[src/rtl/microwave_pkg.sv]
// Shared types and constants for the microwave cooking controller:
// FSM state encoding, BCD digit type and the quick-start time helper.
package microwave_pkg;

   typedef enum logic [2:0] {
      IDLE   = 3'd0,
      ENTRY  = 3'd1,
      LOAD   = 3'd2,
      COOK   = 3'd3,
      PAUSED = 3'd4,
      DONE   = 3'd5
   } state_t;

   typedef logic [3:0] bcd_t;

   localparam logic [15:0] QUICK_SECS    = 16'h0030;
   localparam bcd_t        BCD_MAX_DIGIT = 4'd9;

   // Adds 30 s to an mm:ss BCD time; seconds wrap into minutes, result clamps at 99:59.
   function automatic logic [15:0] bcd_add30(input logic [15:0] t);
      int secs;
      int mins;
      secs = int'(t[7:4]) * 10 + int'(t[3:0]) + 30;
      mins = int'(t[15:12]) * 10 + int'(t[11:8]);
      if (secs >= 60) begin
         secs = secs - 60;
         mins = mins + 1;
      end
      if (mins > 99) return 16'h9959;
      return {4'(mins / 10), 4'(mins % 10), 4'(secs / 10), 4'(secs % 10)};
   endfunction

endpackage

[src/rtl/microwave_ctrl_entry.sv]
// bcd_entry_reg: NUM_DIGITS-nibble keypad shift register with clear,
// parallel load and left shift (new digit enters the lowest nibble).
import microwave_pkg::*;

module bcd_entry_reg #(
   parameter int NUM_DIGITS = 4
) (
   input  logic                    clk,
   input  logic                    rst,
   input  logic                    shift,
   input  logic                    clear,
   input  logic                    pload,
   input  bcd_t                    digit,
   input  logic [4*NUM_DIGITS-1:0] load_val,
   output logic [4*NUM_DIGITS-1:0] value
);

   localparam int W = 4 * NUM_DIGITS;

   // Clear outranks load, load outranks shift.
   always_ff @(posedge clk) begin
      if (rst || clear)
         value <= '0;
      else if (pload)
         value <= load_val;
      else if (shift)
         value <= {value[W-5:0], digit};
   end

endmodule

[src/rtl/microwave_ctrl.sv]
// Cooking controller upstream of the timer_ten chain: keypad preset, load,
// count gating, magnetron and beeper. Optional feature macro: QUICK_START_EN.
import microwave_pkg::*;

module microwave_ctrl #(
   parameter int          NUM_DIGITS  = 4,
   parameter int          DONE_CYCLES = 3000,
   parameter logic [15:0] QUICK_TIME  = QUICK_SECS
) (
   input  logic                    clk,
   input  logic                    rst,
   input  logic                    key_valid,
   input  logic [3:0]              key_digit,
   input  logic                    start,
   input  logic                    stop,
   input  logic                    door_closed,
   input  logic                    sec_tick,
   input  logic                    timer_zero,
   output logic                    load,
   output logic [4*NUM_DIGITS-1:0] digits_out,
   output logic                    count_en,
   output logic                    mag_on,
   output logic                    beep,
   output logic [2:0]              state_o
);

   localparam int W     = 4 * NUM_DIGITS;
   localparam int CNT_W = (DONE_CYCLES > 1) ? $clog2(DONE_CYCLES) : 1;
   localparam logic [CNT_W-1:0] CNT_LAST = CNT_W'(DONE_CYCLES - 1);

   state_t           state, next;
   logic [CNT_W-1:0] beep_cnt;
   logic             shift, clear, pload, digit_ok, add_pulse;
   logic [W-1:0]     pload_val;

   bcd_entry_reg #(.NUM_DIGITS(NUM_DIGITS)) u_entry (
      .clk      (clk),
      .rst      (rst),
      .shift    (shift),
      .clear    (clear),
      .pload    (pload),
      .digit    (key_digit),
      .load_val (pload_val),
      .value    (digits_out)
   );

   always_ff @(posedge clk) begin
      if (rst) state <= IDLE;
      else     state <= next;
   end

   always_ff @(posedge clk) begin
      if (rst || state != DONE)   beep_cnt <= '0;
      else if (beep_cnt != CNT_LAST) beep_cnt <= beep_cnt + 1'b1;
   end

`ifdef QUICK_START_EN
   logic add_pulse_d;
   // A time extension in COOK re-presents the updated preset to the chain next cycle.
   always_ff @(posedge clk) begin
      if (rst) add_pulse <= 1'b0;
      else     add_pulse <= add_pulse_d;
   end
`else
   assign add_pulse = 1'b0;
`endif

   assign digit_ok = key_valid && (key_digit <= BCD_MAX_DIGIT);

   // NOTE: every signal driven here gets a default first, so no path infers a latch.
   always_comb begin
      next      = state;
      shift     = 1'b0;
      clear     = 1'b0;
      pload     = 1'b0;
      pload_val = digits_out;
`ifdef QUICK_START_EN
      add_pulse_d = 1'b0;
`endif
      case (state)
         IDLE: begin
            if (digit_ok) begin
               shift = 1'b1;
               next  = ENTRY;
            end
`ifdef QUICK_START_EN
            else if (start && door_closed) begin
               pload     = 1'b1;
               pload_val = W'(QUICK_TIME);
               next      = LOAD;
            end
`endif
         end
         ENTRY: begin
            if (stop) begin
               clear = 1'b1;
               next  = IDLE;
            end else if (start && door_closed && digits_out != '0)
               next = LOAD;
            else if (digit_ok)
               shift = 1'b1;
         end
         LOAD: next = COOK;
         COOK: begin
            if (timer_zero)        next = DONE;
            else if (stop)         next = PAUSED;
            else if (!door_closed) next = PAUSED;
`ifdef QUICK_START_EN
            else if (start) begin
               pload       = 1'b1;
               pload_val   = W'(bcd_add30(16'(digits_out)));
               add_pulse_d = 1'b1;
            end
`endif
         end
         PAUSED: begin
            if (stop) begin
               clear = 1'b1;
               next  = IDLE;
            end else if (start && door_closed)
               next = COOK;
         end
         DONE: begin
            if (stop || !door_closed || beep_cnt == CNT_LAST) begin
               clear = 1'b1;
               next  = IDLE;
            end
         end
         default: next = IDLE;
      endcase
   end

   assign load     = (state == LOAD) || add_pulse;
   assign mag_on   = (state == COOK);
   assign count_en = (state == COOK) && sec_tick;
   assign beep     = (state == DONE);
   assign state_o  = state;

endmodule
[config.mk]
export PLATFORM = asap7
export DESIGN_NAME = microwave_ctrl
export DESIGN_NICKNAME = d
export VERILOG_FILES = /design/src/rtl/microwave_pkg.sv /design/src/rtl/microwave_ctrl_entry.sv /design/src/rtl/microwave_ctrl.sv
export SDC_FILE = /design/constraint.sdc
export NUM_CORES = 1
export LEC_CHECK = 0
export ABC_AREA = 1
export BUFFER_PORTS_ARGS = -buffer_cell BUFx2_ASAP7_75t_R
export CAP_MARGIN = 20
export CORE_AREA = 1 1 10 6.6
export CORNER = TC
export CTS_CLUSTER_SIZE = 40
export DETAILED_ROUTE_END_ITERATION = 8
export DIE_AREA = 0 0 11 7.6
export PLACE_DENSITY = 0.88
export SETUP_SLACK_MARGIN = 15.0
export SLEW_MARGIN = 15
export SYNTH_ARGS = -nofsm -noshare
export SYNTH_HDL_FRONTEND = slang
export SYNTH_SLANG_ARGS = --single-unit
[constraint.sdc]
# times in ps, capacitances in fF
create_clock -name clk -period 420 [get_ports clk]
set_clock_uncertainty 10 [all_clocks]
set_input_delay 84 -clock clk [delete_from_list [all_inputs] [get_ports clk]]
set_output_delay 84 -clock clk [all_outputs]
set_load 3 [all_outputs]
* Word level (Yosys, flattened, before mapping)
Cells that the tools add are included.
** Word-level totals
- Word-level logic and storage cells :: 48
- Bits of input ports :: 12
- Flip-flop bits (word level) :: 31
- Output and inout bits :: 23
** Cells by class
- Reduce and logical (&&, ||, !) cells :: 13
- Equality and inequality tests :: 13
- Add/sub/neg operators :: 1
- Muxes and demuxes :: 17
- Order comparisons :: 1
** Operator list (number)
- $mux W3 :: 9
- $pmux W3 S6 :: 1
- $reduce_bool A16 Y1 :: 1
- $add A12 B1 Y12 const B :: 1
- $eq A12 B12 Y1 const B :: 1
- $ne A12 B12 Y1 const B :: 1
- $ne A3 B3 Y1 const B :: 3
- $eq A3 B2 Y1 const B :: 2
- $eq A3 B3 Y1 const B :: 2
- $mux W1 :: 5
- $reduce_and A5 Y1 :: 1
- $le A4 B4 Y1 const B :: 1
- $logic_and A1 B1 Y1 :: 4
- $logic_or A1 B1 Y1 :: 4
- $ne A4 B4 Y1 const B :: 1
- $pmux W1 S2 :: 2
- $eq A3 B1 Y1 const B :: 1
- $logic_not A3 Y1 :: 1
- $ne A2 B1 Y1 const B :: 1
- $ne A2 B2 Y1 const B :: 1
- $reduce_or A2 Y1 :: 1
- $logic_not A1 Y1 :: 1

* Depth between registers and ports, before layout
Gate-level depths: netlist of run 1.
- Depth in word-level cells :: 6
- Depth in mapped cells :: 10
- Mapped depth without buffers :: 8

* Modules after synthesis
A second synthesis of run 1 with hierarchy kept.
** Second synthesis, totals
- Cells, all modules :: 253
- Area, all modules :: 30.545 um2
** Modules (own cells, without submodules)
- microwave_ctrl :: area each 16.752 um2, cells each 141, sequential area each 4.374 um2, instances 1
- bcd_entry_reg :: area each 13.793 um2, cells each 112, sequential area each 4.666 um2, instances 1

* Least setup slack after synthesis of run 1
Ideal clock, no wire load.
- Kind :: reg-to-reg
- Start point :: register beep_cnt[0]
- End point :: register u_entry.value[0]
- Path slack :: 128.2 ps
- Setup time :: 21.0 ps
- Cell stages (with the launch flop) :: 10
- Arrival :: 260.8 ps
- Period minus slack after synthesis :: 291.8 ps
- Required time :: 389.0 ps
- Path buffers :: 2
- Cell sequence :: DFFHQNx1 NOR2x1 NAND2x1 NOR2x1 AOI21x1 OAI21x1 AO21x1 BUFx6f BUFx5 AOI21x1
** On the way
- Longest elaborated chain between the ends :: 5
** RTL lines
- start, declared :: line microwave_ctrl.sv:32 : logic [CNT_W-1:0] beep_cnt;
- start signal, assigned :: line microwave_ctrl.sv:54 : else if (beep_cnt != CNT_LAST) beep_cnt <= beep_cnt + 1'b1;
- $eq A12 B12 Y1 :: line microwave_ctrl.sv:124 : if (stop || !door_closed || beep_cnt == CNT_LAST) begin
- $logic_or A1 B1 Y1 :: line microwave_ctrl.sv:124
- $mux W1 :: line microwave_ctrl.sv:124
- $pmux W1 S2 :: line microwave_ctrl.sv:80 : case (state)
- $logic_or A1 B1 Y1 :: line microwave_ctrl_entry.sv:22 : if (rst || clear)
- end signal, assigned :: line microwave_ctrl_entry.sv:25 : value <= load_val;
- end signal, assigned :: line microwave_ctrl_entry.sv:27 : value <= {value[W-5:0], digit};
- end, declared :: line microwave_ctrl_entry.sv:15 : output logic [4*NUM_DIGITS-1:0] value
Every way passes these cells.
A chain may end at the register's enable or synchronous reset.

* Worst setup path after layout of run 1
- Start point :: register state[2] (netlist: state_o[2])
- End point :: output port count_en
** On the way
- Longest elaborated chain between the ends :: 2
** RTL lines
- start, declared :: line microwave_ctrl.sv:31 : state_t state, next;
- start signal, assigned :: line microwave_ctrl.sv:49 : else state <= next;
- $eq A3 B2 Y1 :: line microwave_ctrl.sv:135 : assign count_en = (state == COOK) && sec_tick;
- $logic_and A1 B1 Y1 :: line microwave_ctrl.sv:135
- end, declared :: line microwave_ctrl.sv:21 : output logic count_en,
Every way passes these cells.

==> impl_metrics.yaml, run 1 <==
status:
  outcome: "finished clean"
critical_path:
  critPathMaxStageDelay_ps: 78
  cp-start-kind: "flip-flop"
  r2r_start: "beep_cnt[0]"
  reg2reg_depth: 8
  crit_slowest_cell: "DFFHQNx1"
  path_cells: "INVx2, NOR2x1, AND3x1, BUFx2"
  worstPathMaxFanout: 7
  r2r_setup_slack_ps: 122
  crit_arrival_ps: 225
  required_ps: 326
  end_kind: "output pin"
  critPathKind: "reg2out"
  reg2reg_to: "u_entry.value[5]"
power_and_ir_drop:
  p_int_mw: 0.167
  p_sw_mw: 0.124
  power.density_nw_per_um2: 9510
  power_mw: 0.291
  sw_frac_of_total_pct: 42.6
  p_comb_share_pct: 45.0
  ir_worst_vdd_v: 0.00432
  p_leak_nw: 26.8
  pwr-share-seq_pct: 37.1
  clockPowerShare_pct: 17.9
timing:
  fmax_mhz: 3130
  finalMaxSlewViolations: 0
  period_needed_ps: 319
  fin_crit_sh_pct: 76.0
  hold_ws_ps: 44.2
  grt_setup_unrepaired: "no"
  hold_viol: 0
  tns_ps: 0
  setup_viol: 0
  max_slew_margin_pct: 67.1
  worstMarginPinSlew_ps: 105
clocking:
  cts_setup_buffers: 0
  path_clk_slew_ps: 29
  cts_num_sinks: 31
  cts_tree: "built"
  cts_hold_buf: 0
  numCtsBuffers: 5
  ctsRootBufferMaster: "BUFx2"
  cts_buffer_depth: 2
  ctsResizeCount: 0
  clock_latency_ps: 51
  ctsHtreeMaxLevel: 2
place:
  portBuffers: 34
  place_hpwl_um: 375
  placed_cell_area_um2: 30.0
  gp_congestion: 0.530
synthesis:
  yosysWarnings: 1
  ys_seq_area_share_pct: 33.5
  syn-mean-instance-area_um2: 0.118
  ys_ff_latch: 31
  yosysTopAreaCell: "DFFHQNx1"
  post-synth-top-area-fraction_pct: 33.5
  yosys-top-cells-area: "DFFHQNx1 (33%), NAND2x1 (13%), OAI21x1 (11%)"
  syn_nets: 240
  netlist_instances: 228
  netlist_area_um2: 27.0
  synth_cell_type_count: 26
floorplan:
  die_w_um: 11
  dieArea_um2: 83.6
  fp-row-count: 20
  io_pins: 35
  initial_utilization_pct: 55.8
  die_y_um: 7.60
  core-area_um2: 48.4
layout:
  nets: 275
  nFillCells: 286
  synthToLayoutAreaGrowth_pct: 13.5
  n_antenna_cell: 0
  drive_gt1_share_pct: 26.1
  fin_area_um2: 30.6
route:
  num_vias: 1887
  ant_nets: 0
  m4_length_um: 42
  wl_per_cell_um: 1.50
  wl_m3_um: 202
  wl_um: 455
  dr.pass1.iters: 4
  drtIter0Drc: 36
  post-route-drc-count: 0
  wl_m2_um: 187
  routed_via_density: 6.21
grt:
  grt_max_degree: 18
  grt_pass1_wl_um: 760
  track_usage_pct: 7.10
  grt_overflow: 0
  grt_pass1_vias: 1797
job:
  drv_cap: 0
hold_path:
  hold_end: "u_entry.value[0]"
  holdPathStages: 3
  hp-class: "in2reg"
  hp-start: "key_digit[0]"
routing by layer:
layer	share of wire, %	vias to the layer above	GRT usage, %
M3	44	84	13.5
M2	41	980	15.5
M5	4.8	0	2.77
M6	0	0	0
M1	-	795	-
M7	0	-	0
M4	9.2	28	3.20
critical path: cells and delay by family, from the launching register on:
kind                   cells  cell delay [ps]
flip-flops                 1               78
buffers and inverters      2               47
AND/OR/NAND/NOR            2               49
final cells by class:
cell class | count | area [µm²] | share of cell area, %
repair buffers | 36 | 2.65 | 8.66
inverters | 36 | 1.68 | 5.47
multi-input cells | 153 | 15.4 | 50.4
well taps | 40 | 1.17 | 3.81
flip-flops and latches | 31 | 9.04 | 29.5
clock buffers | 8 | 0.671 | 2.19
synth_stat cells:
master and n:
AND3x2 1, INVx1 33, OAI21x1 25, AND2x4 1
XOR2x2 2, NAND2x1 39, INVx6 1, AO21x1 4
AND4x1 1, NOR3x1 1, NOR2x1 19, BUFx2 4
OR3x1 4, OR2x2 1, NOR2x2 1, AND2x2 9
OA21x2 7, OR4x1 2, BUFx5 1, NAND3x1 3
AOI21x1 20, DFFHQNx1 31, BUFx6f 3, AND3x1 12
INVx2 2, AND5x1 1
per-stage QoR:
stage                     setup WS [ps]  utilization [%]  cells
after floorplan                     128                -    228
after CTS                          99.8             63.3    304
after global placement              107             61.9    296
final                               101             63.3    304
after global routing               91.5             63.3    304
after detailed placement            103             61.9    296
worst max path at each step:
stage	from	endpoint	slack (ps)	cells past startpoint
6_report	state_o[2]	count_en	101	4
3_5_place_dp	key_digit[1]	u_entry.value[3]	103	6
5_1_grt	state_o[2]	count_en	92	4
3_3_place_gp	key_digit[2]	u_entry.value[15]	107	6
4_1_cts	state_o[0]	beep	100	3
2_1_floorplan	beep_cnt[0]	u_entry.value[0]	128	9
cell usage in the layout (no fill, tap or decap):
master    netlist  routed
INVx6           1       1
OR2x2           1       1
AND3x1         12      12
BUFx2           4      40
NAND2x1        39      39
AND4x1          1       1
BUFx3           0       2
AND2x2          9       9
INVx2           2       2
AND5x1          1       1
AO21x1          4       4
OA21x2          7       7
OR3x1           4       4
OR4x1           2       2
NAND3x1         3       3
NOR2x1         19      19
INVx1          33      33
NOR2x2          1       1
BUFx4f          0       2
AND2x4          1       1
NOR3x1          1       1
OAI21x1        25      25
XOR2x2          2       2
DFFHQNx1       31      31
AOI21x1        20      20
AND3x2          1       1
cell families (layout without fill, tap and decap cells):
group / after synthesis / in the layout / share of synthesized area (%)
buf+inv: 44 / 80 / 9.34
compound gates: 56 / 56 / 23.4
simple gates: 95 / 95 / 32.6
flops: 31 / 31 / 33.5
xor+xnor: 2 / 2 / 1.19
power groups by stage:
| stage | Combinational [mW] | Clock, mW | Sequential [mW] |
|---|---|---|---|
| global placement | 0.130 | 0 | 0.112 |
| CTS | 0.131 | 0.0523 | 0.108 |
| detailed placement | 0.131 | 0 | 0.112 |
| floorplan | 0.122 | 0 | 0.108 |
| global route | 0.137 | 0.0552 | 0.109 |
| finish | 0.131 | 0.0520 | 0.108 |
flip-flops by register name, indices dropped and copies added, names as in the netlist:
signal,cells
u_entry.value,16
beep_cnt,12
state_o,3
(Power assumes the default switching activity.)
==> run 2, diff against run 1 <==
--- a/config.mk
+++ b/config.mk
@@ -5,15 +5,15 @@
 export SDC_FILE = /design/constraint.sdc
 export NUM_CORES = 1
 export LEC_CHECK = 0
-export ABC_AREA = 1
+export ABC_AREA = 0
 export BUFFER_PORTS_ARGS = -buffer_cell BUFx2_ASAP7_75t_R
 export CAP_MARGIN = 20
-export CORE_AREA = 1 1 10 6.6
+export CORE_AREA = 1 1 9.9 6.6
 export CORNER = TC
 export CTS_CLUSTER_SIZE = 40
 export DETAILED_ROUTE_END_ITERATION = 8
-export DIE_AREA = 0 0 11 7.6
-export PLACE_DENSITY = 0.88
+export DIE_AREA = 0 0 10.9 7.6
+export PLACE_DENSITY = 0.83
 export SETUP_SLACK_MARGIN = 15.0
 export SLEW_MARGIN = 15
 export SYNTH_ARGS = -nofsm -noshare
==> constraint.sdc (replaced) <==
# times in ps, capacitances in fF
create_clock -name clk -period 280 [get_ports clk]
set_clock_uncertainty 10 [all_clocks]
set_input_delay 56 -clock clk [delete_from_list [all_inputs] [get_ports clk]]
set_output_delay 56 -clock clk [all_outputs]
set_load 3 [all_outputs]
==> impl_metrics.yaml, run 2 <==
grt:
  grt_pass1_vias: 1861
  grt_overflow: 0
  grt_pass1_wl_um: 819
  grt_max_degree: 13
  track_usage_pct: 7.64
route:
  dr.pass1.iters: 3
  post-route-drc-count: 0
  ant_nets: 0
  wl_per_cell_um: 1.62
  routed_via_density: 6.29
  drtIter0Drc: 31
  num_vias: 1962
  wl_um: 504
place:
  place_inst: 281
  place_hpwl_um: 380
  portBuffers: 34
  gp_congestion: 0.559
timing:
  grt_setup_unrepaired: "yes"
  hold_ws_ps: 14.6
  max_slew_margin_pct: 83.0
  tns_ps: -11.6
  hold_viol: 0
  period_needed_ps: 289
  worstMarginPinSlew_ps: 54.3
  fin_crit_sh_pct: 103
  setup_viol: 2
  setup_ws_ps: -9.18
  finalMaxSlewViolations: 0
  fmax_mhz: 3460
clocking:
  cts_buffer_depth: 2
  ctsRootBufferMaster: "BUFx2"
  path_clk_slew_ps: 30
  cts_tree: "built"
  ctsHtreeMaxLevel: 2
  clock_latency_ps: 51
  numCtsBuffers: 5
  cts_num_sinks: 31
layout:
  nets: 283
  multiInputGateArea_um2: 12.6
  final_cell_mix: "BUFx3 (54), BUFx2 (38), DFFHQNx1 (31)"
  top_register: "u_entry.value"
  seq_area_um2: 9.04
  final_cells: 312
  drive_gt1_share_pct: 53.3
  n_antenna_cell: 0
  nFillCells: 252
  synthToLayoutAreaGrowth_pct: 41.9
  largest_register_ffs: 16
  fin_util_pct: 68.6
  mostFrequentLayoutCell: "BUFx3"
synthesis:
  yosys_most_used_dff: "DFFHQNx1"
  yosysWarnings: 1
  syn_nets: 190
  yosysTopAreaCell: "DFFHQNx1"
  post-synth-top-area-fraction_pct: 39.1
  async_flop_share_pct: 0
  yosys-top-cells-area: "DFFHQNx1 (39%), AOI211x1 (9.1%), OA21x2 (6.6%)"
  netlist_area_um2: 23.1
  ys_top_cells_by_count: "DFFHQNx1 (31), INVx1 (28), OA21x2 (15)"
  syn-mean-instance-area_um2: 0.130
  yosysMostFrequentCell: "DFFHQNx1"
  ys_seq_area_share_pct: 39.1
  synth_cell_type_count: 27
  netlist_instances: 178
  ys_ff_latch: 31
critical_path:
  crit_arrival_ps: 318
  critPathKind: "reg2reg"
  worstPathMaxFanout: 3
  cp-start-kind: "flip-flop"
  end_kind: "flip-flop"
  required_ps: 309
floorplan:
  dieArea_um2: 82.8
  core-area_um2: 47.8
  die_y_um: 7.60
  fp-row-count: 20
  die_w_um: 10.9
  io_pins: 35
  initial_utilization_pct: 48.4
hold_path:
  hp-class: "in2reg"
power_and_ir_drop:
  power.density_nw_per_um2: 11500
  p_leak_nw: 35.0
  power_mw: 0.377
  ir_worst_vdd_v: 0.00315
job:
  drv_cap: 0
status:
  violations: "setup timing"
  outcome: "finished, violations left"
run 2: report_power, final:
part	total [mW]	internal, mW	switching [mW]
sequential	0.154	0.148	0.00616
clock	0.0837	0.0400	0.0438
combinational	0.140	0.0717	0.0684
total	0.377	0.259	0.118
run 2: worst paths after layout:
check / slack, ps / cells past startpoint / to / startpoint
worst max-delay path: -9 / 6 / beep_cnt[11] / beep_cnt[4]
worst min-delay path: 15 / 2 / state_o[2] / rst
worst max register to register: -9 / 6 / beep_cnt[11] / beep_cnt[4]
worst min register to register: 54 / 2 / beep_cnt[10] / beep_cnt[10]
run 2: kinds of logic after synthesis:
| logic type | count (synthesis) | share of synthesized area, % |
|---|---|---|
| compound gates | 47 | 26.0 |
| buf+inv | 35 | 7.63 |
| simple gates | 63 | 25.9 |
| flops | 31 | 39.1 |
| xor+xnor | 2 | 1.39 |
run 2: timing repair:
action,4_1_cts,5_1_grt
setup buffers,14,11
resized for setup,13,5
cloned,1,0
setup endpoints to repair,22,26
hold buffers,0,0
pin swaps,25,23
run 2: metrics by stage:
step	instance area, µm²	worst slack [ps]
final	32.8	-9.18
after global routing	32.8	-15.4
after CTS	31.8	-6.67
after detailed placement	29.5	-9.12
after global placement	29.5	-8.21
after floorplan	23.3	-37.2
run 2: cell type report:
class	count	share of cell area [%]
timing repair buffer	92	24.4
tap	40	3.55
inverter	28	4.00
clock buffer	8	2.18
multi-input combinational	113	38.3
sequential	31	27.5
run 2: layer usage:
| metal | vias to the layer above | GRT usage (%) | wire, µm |
|---|---|---|---|
| M2 | 990 | 19.1 | 209 |
| M3 | 144 | 12.8 | 212 |
| M5 | 0 | 2.91 | 18 |
| M7 | - | 0 | 0 |
| M4 | 19 | 2.92 | 63 |
| M1 | 809 | - | - |
| M6 | 0 | 0 | 0 |
run 2: worst max-delay path, stage by stage (launching register included):
cell      delay (ps)
DFFHQNx1          61
OR5x1             54
OR4x1             40
OR3x1             34
OR2x2             27
XOR2x2            34
AND2x4            18
==> run 3, diff against run 2 <==
--- a/config.mk
+++ b/config.mk
@@ -8,11 +8,11 @@
 export ABC_AREA = 0
 export BUFFER_PORTS_ARGS = -buffer_cell BUFx2_ASAP7_75t_R
 export CAP_MARGIN = 20
-export CORE_AREA = 1 1 9.9 6.6
+export CORE_AREA = 1 1 9.3 7
 export CORNER = TC
 export CTS_CLUSTER_SIZE = 40
 export DETAILED_ROUTE_END_ITERATION = 8
-export DIE_AREA = 0 0 10.9 7.6
+export DIE_AREA = 0 0 10.3 8
 export PLACE_DENSITY = 0.83
 export SETUP_SLACK_MARGIN = 15.0
 export SLEW_MARGIN = 15
==> impl_metrics.yaml, run 3 (same netlist as run 2, synthesis figures left out) <==
critical_path:
  crit_arrival_ps: 319
  critPathKind: "reg2reg"
  cp-start-kind: "flip-flop"
  worstPathMaxFanout: 2
  end_kind: "flip-flop"
  required_ps: 309
route:
  wl_per_cell_um: 1.62
  wl_m3_um: 229
  dr.pass1.iters: 3
  post-route-drc-count: 0
  wl_um: 512
  wl_m2_um: 217
  ant_nets: 0
  routed_via_density: 6.33
  num_vias: 1999
  drtIter0Drc: 38
  m4_length_um: 52
power_and_ir_drop:
  p_leak_nw: 35.9
  ir_worst_vdd_v: 0.00306
  power.density_nw_per_um2: 11400
  power_mw: 0.380
clocking:
  cts_hold_buf: 0
  cts_num_sinks: 31
  ctsRootBufferMaster: "BUFx2"
  numCtsBuffers: 5
  path_clk_slew_ps: 31
  ctsHtreeMaxLevel: 2
  cts_tree: "built"
  cts_buffer_depth: 2
  clock_latency_ps: 51
grt:
  grt_max_degree: 13
  grt_overflow: 0
  grt_pass1_wl_um: 823
  grt_pass1_vias: 1856
  track_usage_pct: 7.55
layout:
  n_antenna_cell: 0
  largest_register_ffs: 16
  nets: 285
  fin_util_pct: 71.1
  final_cell_mix: "BUFx3 (54), BUFx2 (37), DFFHQNx1 (31)"
  drive_gt1_share_pct: 53.3
  mostFrequentLayoutCell: "BUFx3"
  seq_area_um2: 9.04
  synthToLayoutAreaGrowth_pct: 44.1
  multiInputGateArea_um2: 12.7
  top_register: "u_entry.value"
  nFillCells: 250
  final_cells: 316
timing:
  period_needed_ps: 291
  tns_ps: -50.4
  fin_crit_sh_pct: 104
  fmax_mhz: 3440
  finalMaxSlewViolations: 0
  grt_setup_unrepaired: "yes"
  hold_viol: 0
  max_slew_margin_pct: 83.6
  setup_viol: 7
  worstMarginPinSlew_ps: 52.5
  setup_ws_ps: -10.6
status:
  violations: "setup timing"
  outcome: "finished, violations left"
place:
  portBuffers: 34
  place_hpwl_um: 367
  place_inst: 285
  pre_cts_ws_ps: -17.9
  gp_congestion: 0.559
hold_path:
  hp-class: "in2reg"
floorplan:
  die_y_um: 8
  initial_utilization_pct: 49.4
  io_pins: 35
  dieArea_um2: 82.4
  die_w_um: 10.3
  core-area_um2: 46.8
  fp-row-count: 21
job:
  drv_cap: 0
==> run 3: what timing repair did <==
action,CTS,global route
pin swaps,15,28
setup buffers,15,10
gates resized for setup,10,14
setup endpoints to repair,22,28
cloned,0,1
==> run 3: report_power, final <==
part	total, mW	internal (mW)	switching, mW
registers	0.154	0.148	0.00642
clock network	0.0840	0.0399	0.0440
logic	0.142	0.0732	0.0685
total	0.380	0.261	0.119
==> run 3: per-layer routing <==
metal  global-route usage [%]  share of wire (%)
M2                       18.4                 42
M3                       12.8                 45
M4                       3.25                 10
M5                       2.84                2.5
M6                          0                  0
M7                          0                  0
==> run 3: path summary, 6_finish.rpt <==
kind	start	end	slack (ps)	cells after the start
setup / recovery	beep_cnt[0]	beep_cnt[11]	-11	6
hold / removal	rst	state_o[0]	19	2
setup reg to reg	beep_cnt[0]	beep_cnt[11]	-11	6
hold reg to reg	u_entry.value[3]	u_entry.value[7]	51	1
==> run 3: area by class of cell <==
class | instances | area share (%)
Sequential cell | 31 | 27.1
Clock buffer | 8 | 2.14
Multi-Input combinational cell | 113 | 38.1
Inverter | 28 | 3.89
Timing Repair Buffer | 94 | 25.0
Tap cell | 42 | 3.68
==> run 3: through the flow <==
stage	area, µm²	hold slack, ps
finish	33.3	18.7
global route	33.3	16.8
CTS	32.1	11.6
detailed placement	29.7	51.8
global placement	29.7	52.0
floorplan	23.3	48.7
==> run 3: worst max-delay path, cell delays in order, from the launching register on <==
cell	delay, ps
DFFHQNx1	58
OR5x1	55
OR4x1	42
OR3x1	34
OR2x2	27
XOR2x2	33
AND2x4	18
